### config.mk
export PLATFORM = asap7
export DESIGN_NAME = vga_timing_gen
export DESIGN_NICKNAME = d
export VERILOG_FILES = /design/src/rtl/vga_pkg.sv /design/src/rtl/clk_en_div.sv /design/src/rtl/vga_timing_gen.sv
export SDC_FILE = /design/constraint.sdc
export NUM_CORES = 1
export LEC_CHECK = 0
export BUFFER_PORTS_ARGS = -buffer_cell BUFx2_ASAP7_75t_R
export CAP_MARGIN = 20
export CORE_MARGIN = 3
export CORE_UTILIZATION = 46
export CORNER = TC
export DETAILED_ROUTE_END_ITERATION = 16
export GPL_ROUTABILITY_DRIVEN = 0
export PLACE_DENSITY = 0.68
export SYNTH_ARGS = -nofsm -noshare
export SYNTH_HDL_FRONTEND = slang
export SYNTH_SLANG_ARGS = --single-unit
export TNS_END_PERCENT = 30
### constraint.sdc
# times in ps, capacitances in fF
create_clock -name clk -period 1022 [get_ports clk]
set_clock_uncertainty 15 [all_clocks]
set_input_delay 204.4 -clock clk [delete_from_list [all_inputs] [get_ports clk]]
set_output_delay 204.4 -clock clk [all_outputs]
set_load 5 [all_outputs]
### src/rtl/vga_pkg.sv
// Shared timing constants and colour-bar helpers for the VGA raster path.
// Defaults describe 640x480@60 driven from a 100 MHz system clock (divide by 4).
// No ports: the package provides localparams and the bar_rgb() colour lookup.
package vga_pkg;

  // 640x480@60 timing (pixels / lines)
  localparam int unsigned VgaClkDiv  = 4;
  localparam int unsigned VgaHActive = 640;
  localparam int unsigned VgaHFp     = 16;
  localparam int unsigned VgaHSync   = 96;
  localparam int unsigned VgaHBp     = 48;
  localparam int unsigned VgaVActive = 480;
  localparam int unsigned VgaVFp     = 10;
  localparam int unsigned VgaVSync   = 2;
  localparam int unsigned VgaVBp     = 33;
  localparam int unsigned VgaCw      = 11;

  // Bar colours as {r, g, b}, 4 bits per channel
  localparam logic [11:0] ColWhite   = 12'hFFF;
  localparam logic [11:0] ColYellow  = 12'hFF0;
  localparam logic [11:0] ColCyan    = 12'h0FF;
  localparam logic [11:0] ColGreen   = 12'h0F0;
  localparam logic [11:0] ColMagenta = 12'hF0F;
  localparam logic [11:0] ColRed     = 12'hF00;
  localparam logic [11:0] ColBlue    = 12'h00F;
  localparam logic [11:0] ColBlack   = 12'h000;

  // Colour of bar idx, left (0) to right (7)
  function automatic logic [11:0] bar_rgb(input logic [2:0] idx);
    logic [11:0] col;
    col = ColBlack;
    unique case (idx)
      3'd0: col = ColWhite;
      3'd1: col = ColYellow;
      3'd2: col = ColCyan;
      3'd3: col = ColGreen;
      3'd4: col = ColMagenta;
      3'd5: col = ColRed;
      3'd6: col = ColBlue;
      3'd7: col = ColBlack;
      default: col = ColBlack;
    endcase
    return col;
  endfunction

endpackage

### src/rtl/clk_en_div.sv
// Pixel clock-enable divider. Counts 0..DIV-1 and asserts tick (combinationally)
// while the count sits at DIV-1, so the tick edge is the one that wraps the count.
// DIV=1 leaves the counter at 0 and tick permanently high.
// Ports:
//   clk   - system clock
//   rst_n - synchronous active-low reset (count returns to 0)
//   tick  - high during the clock whose rising edge is a pixel step
module clk_en_div #(
  parameter int unsigned DIV = 4
) (
  input  logic clk,
  input  logic rst_n,
  output logic tick
);

  localparam int unsigned DW = (DIV > 1) ? $clog2(DIV) : 1;
  localparam logic [DW-1:0] DivLast = DW'(DIV - 1);

  logic [DW-1:0] div_q;

  assign tick = (div_q == DivLast);

  always_ff @(posedge clk) begin
    if (!rst_n) begin
      div_q <= '0;
    end else if (tick) begin
      div_q <= '0;
    end else begin
      div_q <= div_q + DW'(1);
    end
  end

endmodule

### src/rtl/vga_timing_gen.sv
// Parametrised VGA raster timing generator.
// A clk_en_div instance produces the pixel step; on each step the h/v counters
// advance and every output is re-registered from the new h/v values, so outputs
// change together one clock after the step edge and hold until the next step.
// Optional build macro: VGA_TEST_PATTERN_EN adds r/g/b outputs carrying eight
// vertical colour bars over the visible area.
// Ports:
//   clk, rst_n          - system clock, synchronous active-low reset
//   hsync, vsync        - sync pins, asserted level HS_POL / VS_POL
//   pix_en              - one-clk strobe: new position presented
//   active              - position inside the visible area
//   x, y                - raw h/v counts (including blanking)
//   line_start          - pix_en strobe when x wraps to 0
//   frame_start         - pix_en strobe at x=0, y=0
//   r, g, b             - test pattern colour (VGA_TEST_PATTERN_EN only)
module vga_timing_gen
  import vga_pkg::*;
#(
  parameter int unsigned CLK_DIV  = VgaClkDiv,
  parameter int unsigned H_ACTIVE = VgaHActive,
  parameter int unsigned H_FP     = VgaHFp,
  parameter int unsigned H_SYNC   = VgaHSync,
  parameter int unsigned H_BP     = VgaHBp,
  parameter int unsigned V_ACTIVE = VgaVActive,
  parameter int unsigned V_FP     = VgaVFp,
  parameter int unsigned V_SYNC   = VgaVSync,
  parameter int unsigned V_BP     = VgaVBp,
  parameter bit          HS_POL   = 1'b0,
  parameter bit          VS_POL   = 1'b0,
  parameter int unsigned CW       = VgaCw
) (
  input  logic          clk,
  input  logic          rst_n,
  output logic          hsync,
  output logic          vsync,
  output logic          pix_en,
  output logic          active,
  output logic [CW-1:0] x,
  output logic [CW-1:0] y,
  output logic          line_start,
  output logic          frame_start
`ifdef VGA_TEST_PATTERN_EN
  ,
  output logic [3:0]    r,
  output logic [3:0]    g,
  output logic [3:0]    b
`endif
);

  localparam int unsigned H_TOTAL = H_ACTIVE + H_FP + H_SYNC + H_BP;
  localparam int unsigned V_TOTAL = V_ACTIVE + V_FP + V_SYNC + V_BP;

  localparam logic [CW-1:0] HLast    = CW'(H_TOTAL - 1);
  localparam logic [CW-1:0] VLast    = CW'(V_TOTAL - 1);
  localparam logic [CW-1:0] HActive  = CW'(H_ACTIVE);
  localparam logic [CW-1:0] VActive  = CW'(V_ACTIVE);
  localparam logic [CW-1:0] HsStart  = CW'(H_ACTIVE + H_FP);
  localparam logic [CW-1:0] HsEnd    = CW'(H_ACTIVE + H_FP + H_SYNC);
  localparam logic [CW-1:0] VsStart  = CW'(V_ACTIVE + V_FP);
  localparam logic [CW-1:0] VsEnd    = CW'(V_ACTIVE + V_FP + V_SYNC);

  logic tick;

  clk_en_div #(
    .DIV (CLK_DIV)
  ) u_clk_en_div (
    .clk   (clk),
    .rst_n (rst_n),
    .tick  (tick)
  );

  logic [CW-1:0] h_q, h_d, v_q, v_d;
  logic          hsync_q, hsync_d;
  logic          vsync_q, vsync_d;
  logic          active_q, active_d;
  logic          pix_en_q, line_start_q, frame_start_q;
  logic          h_wrap;

  // Next position and its decode; only committed on a tick edge.
  always_comb begin
    h_wrap   = (h_q == HLast);
    h_d      = h_wrap ? '0 : h_q + CW'(1);
    v_d      = v_q;
    if (h_wrap) begin
      v_d = (v_q == VLast) ? '0 : v_q + CW'(1);
    end
    hsync_d  = ((h_d >= HsStart) && (h_d < HsEnd)) ? HS_POL : ~HS_POL;
    vsync_d  = ((v_d >= VsStart) && (v_d < VsEnd)) ? VS_POL : ~VS_POL;
    active_d = (h_d < HActive) && (v_d < VActive);
  end

  always_ff @(posedge clk) begin
    if (!rst_n) begin
      h_q           <= HLast;
      v_q           <= VLast;
      hsync_q       <= ~HS_POL;
      vsync_q       <= ~VS_POL;
      active_q      <= 1'b0;
      pix_en_q      <= 1'b0;
      line_start_q  <= 1'b0;
      frame_start_q <= 1'b0;
    end else if (tick) begin
      h_q           <= h_d;
      v_q           <= v_d;
      hsync_q       <= hsync_d;
      vsync_q       <= vsync_d;
      active_q      <= active_d;
      pix_en_q      <= 1'b1;
      line_start_q  <= (h_d == '0);
      frame_start_q <= (h_d == '0) && (v_d == '0);
    end else begin
      pix_en_q      <= 1'b0;
      line_start_q  <= 1'b0;
      frame_start_q <= 1'b0;
    end
  end

  assign hsync       = hsync_q;
  assign vsync       = vsync_q;
  assign active      = active_q;
  assign pix_en      = pix_en_q;
  assign line_start  = line_start_q;
  assign frame_start = frame_start_q;
  assign x           = h_q;
  assign y           = v_q;

`ifdef VGA_TEST_PATTERN_EN
  // Bars are H_ACTIVE/8 wide; any remainder pixels fold into the last bar.
  localparam int unsigned BarW = (H_ACTIVE / 8 > 0) ? H_ACTIVE / 8 : 1;

  logic [CW-1:0] bar_idx;
  logic [2:0]    bar_sel;
  logic [11:0]   rgb_d, rgb_q;

  always_comb begin
    bar_idx = h_d / CW'(BarW);
    bar_sel = (bar_idx > CW'(7)) ? 3'd7 : bar_idx[2:0];
    rgb_d   = active_d ? bar_rgb(bar_sel) : 12'h000;
  end

  always_ff @(posedge clk) begin
    if (!rst_n) begin
      rgb_q <= 12'h000;
    end else if (tick) begin
      rgb_q <= rgb_d;
    end
  end

  assign r = rgb_q[11:8];
  assign g = rgb_q[7:4];
  assign b = rgb_q[3:0];
`endif

endmodule

### asap7_excerpts/config.mk
# Some lines of asap7/config.mk
# A value set with ?= is a default, which the design's own settings replace.
export DONT_USE_CELLS          = *x1p*_ASAP7* *xp*_ASAP7*
export DONT_USE_CELLS          += SDF* ICG*
export MIN_ROUTING_LAYER       ?= M2
export MIN_CLK_ROUTING_LAYER   ?= M4
export MAX_ROUTING_LAYER       ?= M7
### asap7_excerpts/tech.lef
# Some lines of asap7/lef/asap7_tech_1x_201209.lef
LAYER M2
  TYPE ROUTING ;
  DIRECTION HORIZONTAL ;
  WIDTH 0.018 ;
  PITCH 0.045 0.036 ;
END M2
LAYER M3
  TYPE ROUTING ;
  DIRECTION VERTICAL ;
  PITCH 0.036 ;
  WIDTH 0.018 ;
END M3
LAYER M4
  TYPE ROUTING ;
  DIRECTION HORIZONTAL ;
  PITCH 0.048 ;
  WIDTH 0.024 ;
END M4
LAYER M5
  TYPE ROUTING ;
  DIRECTION VERTICAL ;
  PITCH 0.048 ;
  WIDTH 0.024 ;
END M5
LAYER M6
  TYPE ROUTING ;
  DIRECTION HORIZONTAL ;
  PITCH 0.064 ;
  WIDTH 0.032 ;
END M6
LAYER M7
  TYPE ROUTING ;
  DIRECTION VERTICAL ;
  PITCH 0.064 ;
  WIDTH 0.032 ;
  TYPE ROUTING ;
  DIRECTION VERTICAL ;
END M7
# Some lines of asap7/lef/asap7sc7p5t_28_R_1x_220121a.lef
SITE asap7sc7p5t
  CLASS CORE ;
  SIZE 0.054 BY 0.270 ;
END asap7sc7p5t
### asap7_excerpts/setRC.tcl
# Some lines of asap7/setRC.tcl
# kohm/um and fF/um, for estimates until the routed wires are extracted.
set_layer_rc -layer M2 -resistance 4.62311E-02 -capacitance 1.84542E-01
set_layer_rc -layer M3 -resistance 3.63251E-02 -capacitance 1.53955E-01
set_layer_rc -layer M4 -resistance 2.03083E-02 -capacitance 1.89434E-01
set_layer_rc -layer M5 -resistance 1.93005E-02 -capacitance 1.71593E-01
set_layer_rc -layer M6 -resistance 1.18619E-02 -capacitance 1.76146E-01
set_layer_rc -layer M7 -resistance 1.25311E-02 -capacitance 1.47030E-01
set_wire_rc -signal -resistance 3.23151E-02 -capacitance 1.73323E-01
set_wire_rc -clock -resistance 5.13971E-02 -capacitance 1.44549E-01
### asap7_excerpts/cells.lib
/* An excerpt, not the whole library; the values are those that the flow read. It holds, for a
   selection of cell families, the type with the most total area after synthesis of run 1. Some
   cells of the worst setup path after synthesis of run 1 are included. Some of that path's arcs
   have their delay table, in full. Where several tables fit an arc's edges, the slowest sets its
   delay; tables that set no delay on this path are left out. All files have the units and
   conditions of the first. Everything else is left out. */
/* asap7/lib/NLDM/asap7sc7p5t_INVBUF_RVT_TT_nldm_220122.lib.gz */
library (asap7sc7p5t_INVBUF_RVT_TT_nldm_211120) {
  delay_model : table_lookup;
  capacitive_load_unit (1,ff);
  leakage_power_unit : "1pW";
  time_unit : "1ps";
  voltage_unit : "1V";
  input_threshold_pct_fall : 50;
  input_threshold_pct_rise : 50;
  nom_temperature : 25;
  nom_voltage : 0.7;
  output_threshold_pct_fall : 50;
  output_threshold_pct_rise : 50;
  slew_lower_threshold_pct_fall : 10;
  slew_lower_threshold_pct_rise : 10;
  slew_upper_threshold_pct_fall : 90;
  slew_upper_threshold_pct_rise : 90;
  operating_conditions (PVT_0P7V_25C) {
    process : 1;
    temperature : 25;
    voltage : 0.7;
  }
  lu_table_template (delay_template_7x7_x1) {
    variable_1 : input_net_transition;
    variable_2 : total_output_net_capacitance;
  }
  cell (BUFx2_ASAP7_75t_R) {
    area : 0.0729;
    pin (Y) {
      direction : output;
      function : "A";
      timing () {
        related_pin : "A";
        timing_sense : positive_unate;
        timing_type : combinational;
        cell_fall (delay_template_7x7_x1) {
          index_1 ("5, 10, 20, 40, 80, 160, 320");
          index_2 ("1.44, 2.88, 5.76, 11.52, 23.04, 46.08, 92.16");
          values ( \
            "18.469, 21.5177, 26.7805, 36.4587, 55.2937, 92.8053, 167.651", \
            "20.1543, 23.2247, 28.4881, 38.1668, 57.0363, 94.5265, 169.396", \
            "23.8343, 26.8191, 32.0155, 41.7962, 60.6564, 98.2173, 173.081", \
            "30.2713, 33.4216, 38.7057, 48.4234, 67.1997, 104.667, 179.54", \
            "39.1506, 42.5447, 48.1008, 57.9234, 76.8625, 114.324, 189.127", \
            "51.4428, 55.2048, 61.1634, 71.2342, 90.1515, 127.804, 202.553", \
            "67.8243, 72.1925, 78.8022, 89.4095, 108.375, 145.638, 220.33" \
          );
        }
      }
    }
    pin (A) {
      direction : input;
      capacitance : 0.534279;
    }
  }
  cell (INVx1_ASAP7_75t_R) {
    area : 0.04374;
    leakage_power () {
      value : 51.1588;
    }
    pin (Y) {
      direction : output;
      function : "!A";
      timing () {
        related_pin : "A";
        timing_sense : negative_unate;
        timing_type : combinational;
        cell_fall (delay_template_7x7_x1) {
          index_1 ("5, 10, 20, 40, 80, 160, 320");
          index_2 ("0.72, 1.44, 2.88, 5.76, 11.52, 23.04, 46.08");
          values ( \
            "6.00518, 8.39622, 13.0781, 22.4237, 41.1426, 78.379, 153.031", \
            "7.71302, 10.1596, 14.8368, 24.1492, 42.761, 80.0613, 154.617", \
            "10.1061, 13.3743, 18.4017, 27.697, 46.399, 83.5346, 158.105", \
            "13.269, 17.8226, 24.5832, 35.049, 53.655, 90.7296, 165.181", \
            "17.3575, 23.7179, 33.1966, 47.1425, 68.0362, 105.158, 179.514", \
            "22.5185, 31.2389, 44.3655, 63.7283, 92.1292, 134.491, 208.906", \
            "28.6074, 40.4989, 58.5851, 85.3283, 124.678, 182.428, 267.697" \
          );
        }
      }
    }
    pin (A) {
      direction : input;
      capacitance : 0.619928;
    }
  }
}
/* asap7/lib/NLDM/asap7sc7p5t_OA_RVT_TT_nldm_211120.lib.gz */
library (asap7sc7p5t_OA_RVT_TT_nldm_211120) {
  lu_table_template (delay_template_7x7_x1) {
    variable_1 : input_net_transition;
    variable_2 : total_output_net_capacitance;
  }
  cell (OAI22x1_ASAP7_75t_R) {
    area : 0.1458;
    pin (Y) {
      direction : output;
      function : "(!A1 * !A2) + (!B1 * !B2)";
      timing () {
        related_pin : "A2";
        timing_sense : negative_unate;
        timing_type : combinational;
        when : "(!A1 * B1 * !B2)";
        cell_rise (delay_template_7x7_x1) {
          index_1 ("5, 10, 20, 40, 80, 160, 320");
          index_2 ("0.72, 1.44, 2.88, 5.76, 11.52, 23.04, 46.08");
          values ( \
            "10.2263, 13.2355, 19.0674, 30.4729, 52.9156, 97.4285, 186.353", \
            "11.6709, 14.6971, 20.5406, 32.1454, 54.4691, 98.9706, 187.913", \
            "14.684, 17.8365, 23.6511, 35.2029, 57.7229, 102.177, 191.094", \
            "18.8401, 23.1228, 30.1927, 41.9827, 64.3393, 108.841, 198.088", \
            "24.7827, 30.311, 39.7109, 54.4313, 77.873, 122.408, 210.752", \
            "32.9309, 40.2357, 52.7189, 72.231, 102.752, 149.717, 238.187", \
            "44.7438, 54.3122, 70.1344, 96.0408, 136.29, 198.766, 294.329" \
          );
        }
      }
    }
    pin (A1) {
      direction : input;
      capacitance : 1.07027;
    }
    pin (A2) {
      direction : input;
      capacitance : 1.2082;
    }
    pin (B1) {
      direction : input;
      capacitance : 0.978748;
    }
    pin (B2) {
      direction : input;
      capacitance : 1.12179;
    }
  }
}
/* asap7/lib/NLDM/asap7sc7p5t_SEQ_RVT_TT_nldm_220123.lib */
library (asap7sc7p5t_SEQ_RVT_TT_nldm_220123) {
  cell (DFFHQNx1_ASAP7_75t_R) {
    area : 0.2916;
    leakage_power () {
      value : 229.737;
    }
    pin (QN) {
      direction : output;
      function : "IQN";
    }
    pin (CLK) {
      direction : input;
      capacitance : 0.474736;
    }
    pin (D) {
      direction : input;
      capacitance : 0.558822;
    }
    ff (IQN,IQNN) {
      clocked_on : "CLK";
      next_state : "!D";
    }
  }
}
/* asap7/lib/NLDM/asap7sc7p5t_SIMPLE_RVT_TT_nldm_211120.lib.gz */
library (asap7sc7p5t_SIMPLE_RVT_TT_nldm_211120) {
  cell (XNOR2x2_ASAP7_75t_R) {
    area : 0.16038;
    leakage_power () {
      value : 236.537;
    }
    pin (Y) {
      direction : output;
      function : "(A * B) + (!A * !B)";
    }
    pin (A) {
      direction : input;
      capacitance : 0.972655;
    }
    pin (B) {
      direction : input;
      capacitance : 0.940348;
    }
  }
}
### After elaboration in Yosys (flattened, before gate mapping)

Cells that the tools add are included.

* reduce and logical (&&, ||, !) cells: 8
* multiply operators: 0
* add/subtract/negate cells: 3
* eq/ne operators: 3
* mux-type cells: 6
* bitwise gates (word level): 1
* magnitude comparators: 6
* div/mod/pow operators: 0
* shifts and indexed selects: 0

Operator list (number)
* 2-to-1 mux 11 bit: 3
* adder 11 x 1 -> 11 bit, second input constant: 2
* equality test 11 x 10 -> 1 bit, second input constant: 2
* logical NOT 11 bit: 2
* less-than comparator 11 x 10 -> 1 bit, second input constant: 2
* less-than comparator 11 x 9 -> 1 bit, second input constant: 2
* greater-or-equal comparator 11 x 10 -> 1 bit, second input constant: 1
* greater-or-equal comparator 11 x 9 -> 1 bit, second input constant: 1
* logical AND 1 bit: 4
* 2-to-1 mux 1 bit: 3
* adder 2 x 1 -> 2 bit, second input constant: 1
* equality test 2 bit, second input constant: 1
* AND reduction 2 bit: 1
* OR reduction 2 bit: 1
* NOT 1 bit: 1

* latch bits: 0
* memories kept: 0
* bits of input ports: 2
* bits in read-only memories: 0
* register bits after elaboration: 30
* logic and storage cells: 36
* bits in writable memories: 0
* output and inout bits: 28

### Longest topological paths before layout

Gate-level depths: netlist of run 1.

* word-level depth: 6
* gate-level depth with buffers: 7
* mapped depth without buffers: 6

### Hierarchy

From an unflattened synthesis of run 1, not the netlist that was laid out.

* cells, all modules: 220
* area, all modules: 27.075 µm²

By module, submodules not included
* vga_timing_gen: cells an instance 214, times used 1, area an instance 25.996 µm², sequential area each 8.165 µm²
* clk_en_div: cells an instance 6, times used 1, area an instance 1.079 µm², sequential area each 0.583 µm²

### Worst setup path before layout of run 1

Ideal clock, no wire load.

* path type: input port to flip-flop
* from: input port rst_n
* to: register v_q[2] (netlist: y[2])
* arrival: 360.8 ps
* path buffers: 1
* slack: 624.9 ps
* setup time: 21.3 ps
* cell stages on the path: 5
* data required time: 985.7 ps
* path through: NAND2x1 > INVx1 > BUFx2 > OA211x2 > OAI22x1

RTL lines
* start: declaration: line vga_timing_gen.sv:33 `input logic rst_n,`
* end signal: assignment: line vga_timing_gen.sv:95 `v_q <= VLast;`
* end signal: assignment: line vga_timing_gen.sv:104 `v_q <= v_d;`
* end: declaration: line vga_timing_gen.sv:72 `logic [CW-1:0] h_q, h_d, v_q, v_d;`

### The excerpt's cells in the synthesized netlist of run 1

Instances and area
* DFFHQNx1: number 30, total area 8.748 µm²
* XNOR2x2: number 9, total area 1.443 µm²
* INVx1: number 31, total area 1.356 µm²
* OAI22x1: number 5, total area 0.729 µm²
* BUFx2: number 9, total area 0.656 µm²
* other types (24): number 122, total area 12.451 µm²
* all cells: number 206, total area 25.384 µm²

### Cell delays on the worst setup path before layout of run 1

Ideal clock, no wire load.

* path type: input port to flip-flop
* arrival at the input port: 204.4 ps

Arcs
* NAND2x1: pins A -> Y, edge in and out fall -> rise, slew at the input 0.0 ps, output load 8.19 fF, arc delay 38.4 ps, output arrival 242.8 ps
* INVx1: pins A -> Y, edge in and out rise -> fall, slew at the input 78.4 ps, output load 1.66 fF, arc delay 24.9 ps, output arrival 267.7 ps
* BUFx2: pins A -> Y, edge in and out fall -> fall, slew at the input 28.3 ps, output load 7.43 fF, arc delay 37.6 ps, output arrival 305.3 ps
* OA211x2: pins B -> Y, edge in and out fall -> fall, slew at the input 29.3 ps, output load 1.21 fF, arc delay 43.0 ps, output arrival 348.4 ps
* OAI22x1: pins A2 -> Y, edge in and out fall -> rise, slew at the input 14.8 ps, output load 0.56 fF, arc delay 12.4 ps, output arrival 360.8 ps

* arrival: 360.8 ps
* data required time: 985.7 ps
* slack: 624.9 ps

==> flow_summary.json, run 1 <==
{
  "whs_ps": 37.0,
  "detailed_place_hpwl_um": 415,
  "hold_path_class": "reg2reg",
  "htree_levels": 2,
  "dieArea_sq_um": 180,
  "rr_worst_depth": 6,
  "fin_crit_sh_pct": 43.1,
  "power_leakage_nw": 27.9,
  "crit_fanout": 15,
  "ys_warn_count": 1,
  "cap_violations": 0,
  "totalPowerFinal_mw": 0.0736,
  "cts_root_buf": "BUFx2",
  "crit_path_end_kind": "register",
  "netlist_instances": 206,
  "peakVddDrop_mv": 0.708,
  "route.m3.wl_um": 234,
  "use_m3_pct": 6.44,
  "status": "completed",
  "yosysUniqueCellTypes": 29,
  "clock_latency_ps": 49,
  "firstDrtPassIters": 2,
  "core_area_sq_um": 51.9,
  "rr_startpoint": "x[4]$_SDFFE_PN1P_",
  "grt_pass1_vias": 1717,
  "multi_input_area_sq_um": 14.5,
  "cts_tree": "done",
  "ys_ff_latch": 30,
  "overflow": 0,
  "tightest_slew_ps": 108,
  "critPathKind": "in2reg",
  "grt_max_degree": 16,
  "grt-busiest-layer": "M2",
  "syn-cell-area_sq_um": 25.4,
  "fp.dieH_um": 13.4,
  "drc": 0,
  "crit_path_end": "vsync$_SDFFE_PN1P_",
  "hold_viol_final": 0,
  "drt_iter0_drc": 41,
  "cp.arrival_ps": 460,
  "final_cell_mix": "BUFx2, INVx1, DFFHQNx1",
  "cts_buffer_depth": 2,
  "clkPwrFrac_pct": 24.6,
  "clk_pin_slew_ps": 28,
  "p_int_mw": 0.0504,
  "critPathRequiredTime_ps": 1042,
  "timing.setup.tns_ps": 0,
  "fin_util_pct": 55.3,
  "drt_wl_total_um": 528,
  "vias": 1839,
  "m2Wirelength_um": 214,
  "pwr-share-seq_pct": 51.1,
  "area_delta_synth_final_pct": 13.2,
  "fin_area_sq_um": 28.7,
  "area.sequential_sq_um": 8.75,
  "wl_per_cell_um": 1.86,
  "portBuffers": 29,
  "min_period_ps": 441,
  "fmax_mhz": 2270,
  "p_switching_mw": 0.0232,
  "diodes": 0,
  "grt_pass1_wl_um": 841,
  "cts_resized": 0,
  "synth_seq_area_share_pct": 34.5,
  "grt_use_m2_pct": 8.16,
  "grtUsagem4_pct": 1.89,
  "cts_setup_buffers": 0,
  "final_antenna_net_count": 0,
  "rsz0062_at_grt": "no",
  "n_fill_cell": 293,
  "grt_usage_pct": 3.57,
  "switching_share_pct": 31.5,
  "synth_top_area_share_pct": 34.5,
  "io_pins": 30,
  "relSlewSlack_pct": 66.3,
  "cts-buffers-inserted": 5,
  "combPwrFrac_pct": 24.3,
  "routed-wl-m4_um": 62,
  "r2r_end": "y[10]$_SDFFE_PN0P_",
  "cts.sinks": 30,
  "die_w_um": 13.4,
  "final_nets": 234,
  "final-setup-viol-count": 0,
  "synth_nets": 208,
  "drv_slew": 0,
  "final_common_cell": "BUFx2",
  "start_util_pct": 48.9,
  "vias_per_cell": 6.48,
  "row_count": 26,
  "synthTopCellsByArea": "DFFHQNx1, XNOR2x2, INVx1",
  "hold_buffers": 0,
  "r2r_slack_ps": 605,
  "drive_above_1_share_pct": 34.9,
  "p_per_area_nw_per_um2": 2560,
  "cp-start-kind": "primary input",
  "placed_area_sq_um": 28.2,
  "startpoint": "rst_n",
  "synth_top_cell_by_area": "DFFHQNx1",
  "avgSynthCellArea_sq_um": 0.123
}
-- per-stage QoR --
stage,instances,setup slack (ps)
after floorplan,206,625
after global placement,277,528
after detailed placement,277,523
after CTS,284,579
after global routing,284,574
final,284,581
-- flip-flops by register name (all words and copies together), names as in the netlist --
name,cells
frame_start,1
x,11
hsync,1
pix_en,1
u_clk_en_div.div_q,2
y,11
vsync,1
line_start,1
active,1
-- how the worst min path moves through the flow --
| stage | startpoint | to | slack [ps] | depth (start not counted) |
|---|---|---|---|---|
| floorplan | vsync$_SDFFE_PN1P_ | vsync$_SDFFE_PN1P_ | 36 | 1 |
| global placement | vsync$_SDFFE_PN1P_ | vsync$_SDFFE_PN1P_ | 37 | 1 |
| detailed placement | vsync$_SDFFE_PN1P_ | vsync$_SDFFE_PN1P_ | 38 | 1 |
| CTS | vsync$_SDFFE_PN1P_ | vsync$_SDFFE_PN1P_ | 37 | 1 |
| global route | vsync$_SDFFE_PN1P_ | vsync$_SDFFE_PN1P_ | 39 | 1 |
| finish | vsync$_SDFFE_PN1P_ | vsync$_SDFFE_PN1P_ | 37 | 1 |
-- routing by layer --
layer | vias to the layer above | share of wire (%)
M1 | 756 | -
M2 | 977 | 41
M3 | 87 | 44
M4 | 19 | 12
M5 | 0 | 3.2
M6 | 0 | 0
M7 | - | 0
-- critical path, stage by stage --
cell,delay (ps)
BUFx2,32
NAND2x1,59
INVx1,69
OA21x2,39
OA211x2,39
AOI22x1,15
-- power groups by stage --
stage	Combinational, mW	Clock, mW	Sequential, mW
final	0.0179	0.0181	0.0376
after global routing	0.0189	0.0192	0.0378
after CTS	0.0180	0.0183	0.0376
after detailed placement	0.0180	0	0.0391
after global placement	0.0181	0	0.0391
after floorplan	0.0165	0	0.0387
-- cell type report --
class / count / area share, %
Multi-Input combinational cell: 135 / 50.4
Sequential cell: 30 / 30.5
Timing Repair Buffer: 29 / 7.36
Tap cell: 52 / 5.28
Inverter: 31 / 4.72
Clock buffer: 7 / 1.78
-- synth_stat cells (all sizes together) --
cell / n
AOI211: 1
AOI22: 2
AOI21: 8
XOR2: 1
OR2: 8
DFFHQN: 30
OA211: 6
AO22: 1
NAND2: 11
OR5: 4
OAI21: 3
AO21: 11
XNOR2: 9
BUF: 10
INV: 31
AND5: 1
OA21: 5
OAI22: 5
OR4: 10
AND4: 4
OR3: 11
NOR3: 3
AND2: 14
NOR2: 11
OA31: 1
AO32: 4
AND3: 1
-- cells by family (layout without fill, tap and decap cells) --
logic type      after synthesis  count (layout)  synth area share [%]
simple gates                 78              78                  29.2
buf+inv                      41              67                  8.50
xor+xnor                     10              10                  6.32
compound gates               47              47                  21.5
flops                        30              30                  34.5
Note: power is estimated with default switching activity, not from simulation.
==> inputs of run 2 (changes only) <==
--- a/config.mk
+++ b/config.mk
@@ -12,7 +12,7 @@
 export CORNER = TC
 export DETAILED_ROUTE_END_ITERATION = 16
 export GPL_ROUTABILITY_DRIVEN = 0
-export PLACE_DENSITY = 0.68
+export PLACE_DENSITY = 0.71
 export SYNTH_ARGS = -nofsm -noshare
 export SYNTH_HDL_FRONTEND = slang
 export SYNTH_SLANG_ARGS = --single-unit
==> constraint.sdc (replaced) <==
# times in ps, capacitances in fF
create_clock -name clk -period 385 [get_ports clk]
set_clock_uncertainty 15 [all_clocks]
set_input_delay 77 -clock clk [delete_from_list [all_inputs] [get_ports clk]]
set_output_delay 77 -clock clk [all_outputs]
set_load 5 [all_outputs]
==> flow_summary.json, run 2 (synthesized netlist as in run 1, its figures left out) <==
{
  "status": "completed",
  "path_buf_inv": 0,
  "critPathRequiredTime_ps": 409,
  "tightest_slew_ps": 68.5,
  "totalPowerFinal_mw": 0.216,
  "core_area_sq_um": 51.9,
  "clkPwrFrac_pct": 29.5,
  "cts_buffer_depth": 2,
  "cts-buffers-inserted": 5,
  "hold_viol_final": 0,
  "vias_per_cell": 6.48,
  "m2Wirelength_um": 225,
  "row_count": 26,
  "p_switching_mw": 0.0659,
  "switching_share_pct": 30.5,
  "portBuffers": 29,
  "timing.setup.tns_ps": 0,
  "critPathKind": "reg2reg",
  "p_int_mw": 0.150,
  "clock_latency_ps": 52,
  "area_delta_synth_final_pct": 18.6,
  "fin_util_pct": 58.0,
  "hold_path_class": "reg2reg",
  "route.m3.wl_um": 242,
  "crit_path_end_kind": "register",
  "die_w_um": 13.4,
  "power_leakage_nw": 30.6,
  "final_nets": 247,
  "min_period_ps": 358,
  "detailed_place_hpwl_um": 439,
  "final_cell_mix": "BUFx2, INVx1, DFFHQNx1",
  "fin_crit_sh_pct": 93.1,
  "crit_slowest_cell": "DFFHQNx1",
  "crit_fanout": 9,
  "start_util_pct": 48.9,
  "diodes": 0,
  "rsz0062_at_grt": "no",
  "pwr-share-seq_pct": 45.7,
  "final_common_cell": "BUFx2",
  "vias": 1930,
  "cp.arrival_ps": 382,
  "cts_tree": "done",
  "cts_setup_buffers": 0,
  "final-setup-viol-count": 0,
  "area.sequential_sq_um": 8.75,
  "hp-start": "vsync$_SDFFE_PN1P_",
  "multi_input_area_sq_um": 14.5,
  "combPwrFrac_pct": 24.8,
  "rr_startpoint": "x[0]$_SDFFE_PN1P_",
  "crit_top_cell": "OR4x1",
  "routed-wl-m4_um": 63,
  "cts_root_buf": "BUFx2",
  "dieArea_sq_um": 180,
  "fp.dieH_um": 13.4,
  "io_pins": 30,
  "firstDrtPassIters": 3,
  "p_per_area_nw_per_um2": 7180,
  "max_stage_delay_ps": 69,
  "grt_usage_pct": 3.83,
  "final_antenna_net_count": 0,
  "cap_violations": 0,
  "grt_pass1_wl_um": 886,
  "fmax_mhz": 2790,
  "cts_resized": 0,
  "drt_iter0_drc": 58,
  "startpoint": "x[0]$_SDFFE_PN1P_",
  "drive_above_1_share_pct": 38.6,
  "hold_buffers": 0,
  "grt_max_degree": 16,
  "drv_slew": 0,
  "n_fill_cell": 288,
  "wl_per_cell_um": 1.86,
  "path_delay_family": "simple AND/OR/NAND/NOR gates",
  "cp-start-kind": "register",
  "cts.sinks": 30,
  "peakVddDrop_mv": 1.97,
  "drt_wl_total_um": 555,
  "path_cells": "OR5x1 > OR4x1 > OR3x1 > OR4x1 > XNOR2x2 > AND2x2",
  "clk_pin_slew_ps": 31,
  "htree_levels": 2,
  "overflow": 0,
  "drc": 0,
  "relSlewSlack_pct": 78.6,
  "grt_pass1_vias": 1738
}
-- run 2: cell types whose count changed in the layout (fill, tap and decap cells not counted), sizes merged --
cell / previous run / this run
BUF: 36 / 50
-- run 2: worst register-to-register path, stage by stage, from the launching register on --
cell	delay (ps)
DFFHQNx1	69
OR5x1	60
OR4x1	49
OR3x1	56
OR4x1	48
XNOR2x2	30
AND2x2	19
-- run 2: metrics by stage --
stage          instances  cell area, sq um  hold slack [ps]  worst slack (ps)
2_1_floorplan        206              25.4             36.0              21.9
3_3_place_gp         290              29.3             37.2              33.9
3_5_place_dp         290              29.3             38.0              30.9
4_1_cts              298              30.1             37.5              26.9
5_1_grt              298              30.1             37.0              12.9
6_report             298              30.1             37.0              26.7
-- run 2: worst paths after layout --
path                                           end  slack, ps  cells past startpoint
worst min register to register  vsync$_SDFFE_PN1P_         37                      1
worst min-delay path            vsync$_SDFFE_PN1P_         37                      1
worst max-delay path            y[10]$_SDFFE_PN0P_         27                      6
worst max register to register  y[10]$_SDFFE_PN0P_         27                      6
-- run 2: area by class of cell --
cell class / count / area share (%)
multi-input cells: 135 / 48.1
clock buffers: 8 / 2.52
inverters: 31 / 4.50
well taps: 52 / 5.04
flip-flops and latches: 30 / 29.1
repair buffers: 42 / 10.8
-- run 2: routing by layer --
metal  vias to the layer above  global-route usage [%]  share of wire, %
M7                           -                       0                 0
M1                         783                       -                 -
M4                          20                    2.26                11
M6                           0                       0                 0
M5                           0                    1.34               4.3
M2                        1015                    8.75                41
M3                         112                    6.42                44
-- run 2: power by group through the flow --
stage | combinational, mW | sequential, mW | clock (mW)
CTS | 0.0537 | 0.0987 | 0.0641
global placement | 0.0532 | 0.103 | 0
finish | 0.0536 | 0.0987 | 0.0638
detailed placement | 0.0535 | 0.103 | 0
global route | 0.0560 | 0.0989 | 0.0670
floorplan | 0.0439 | 0.103 | 0
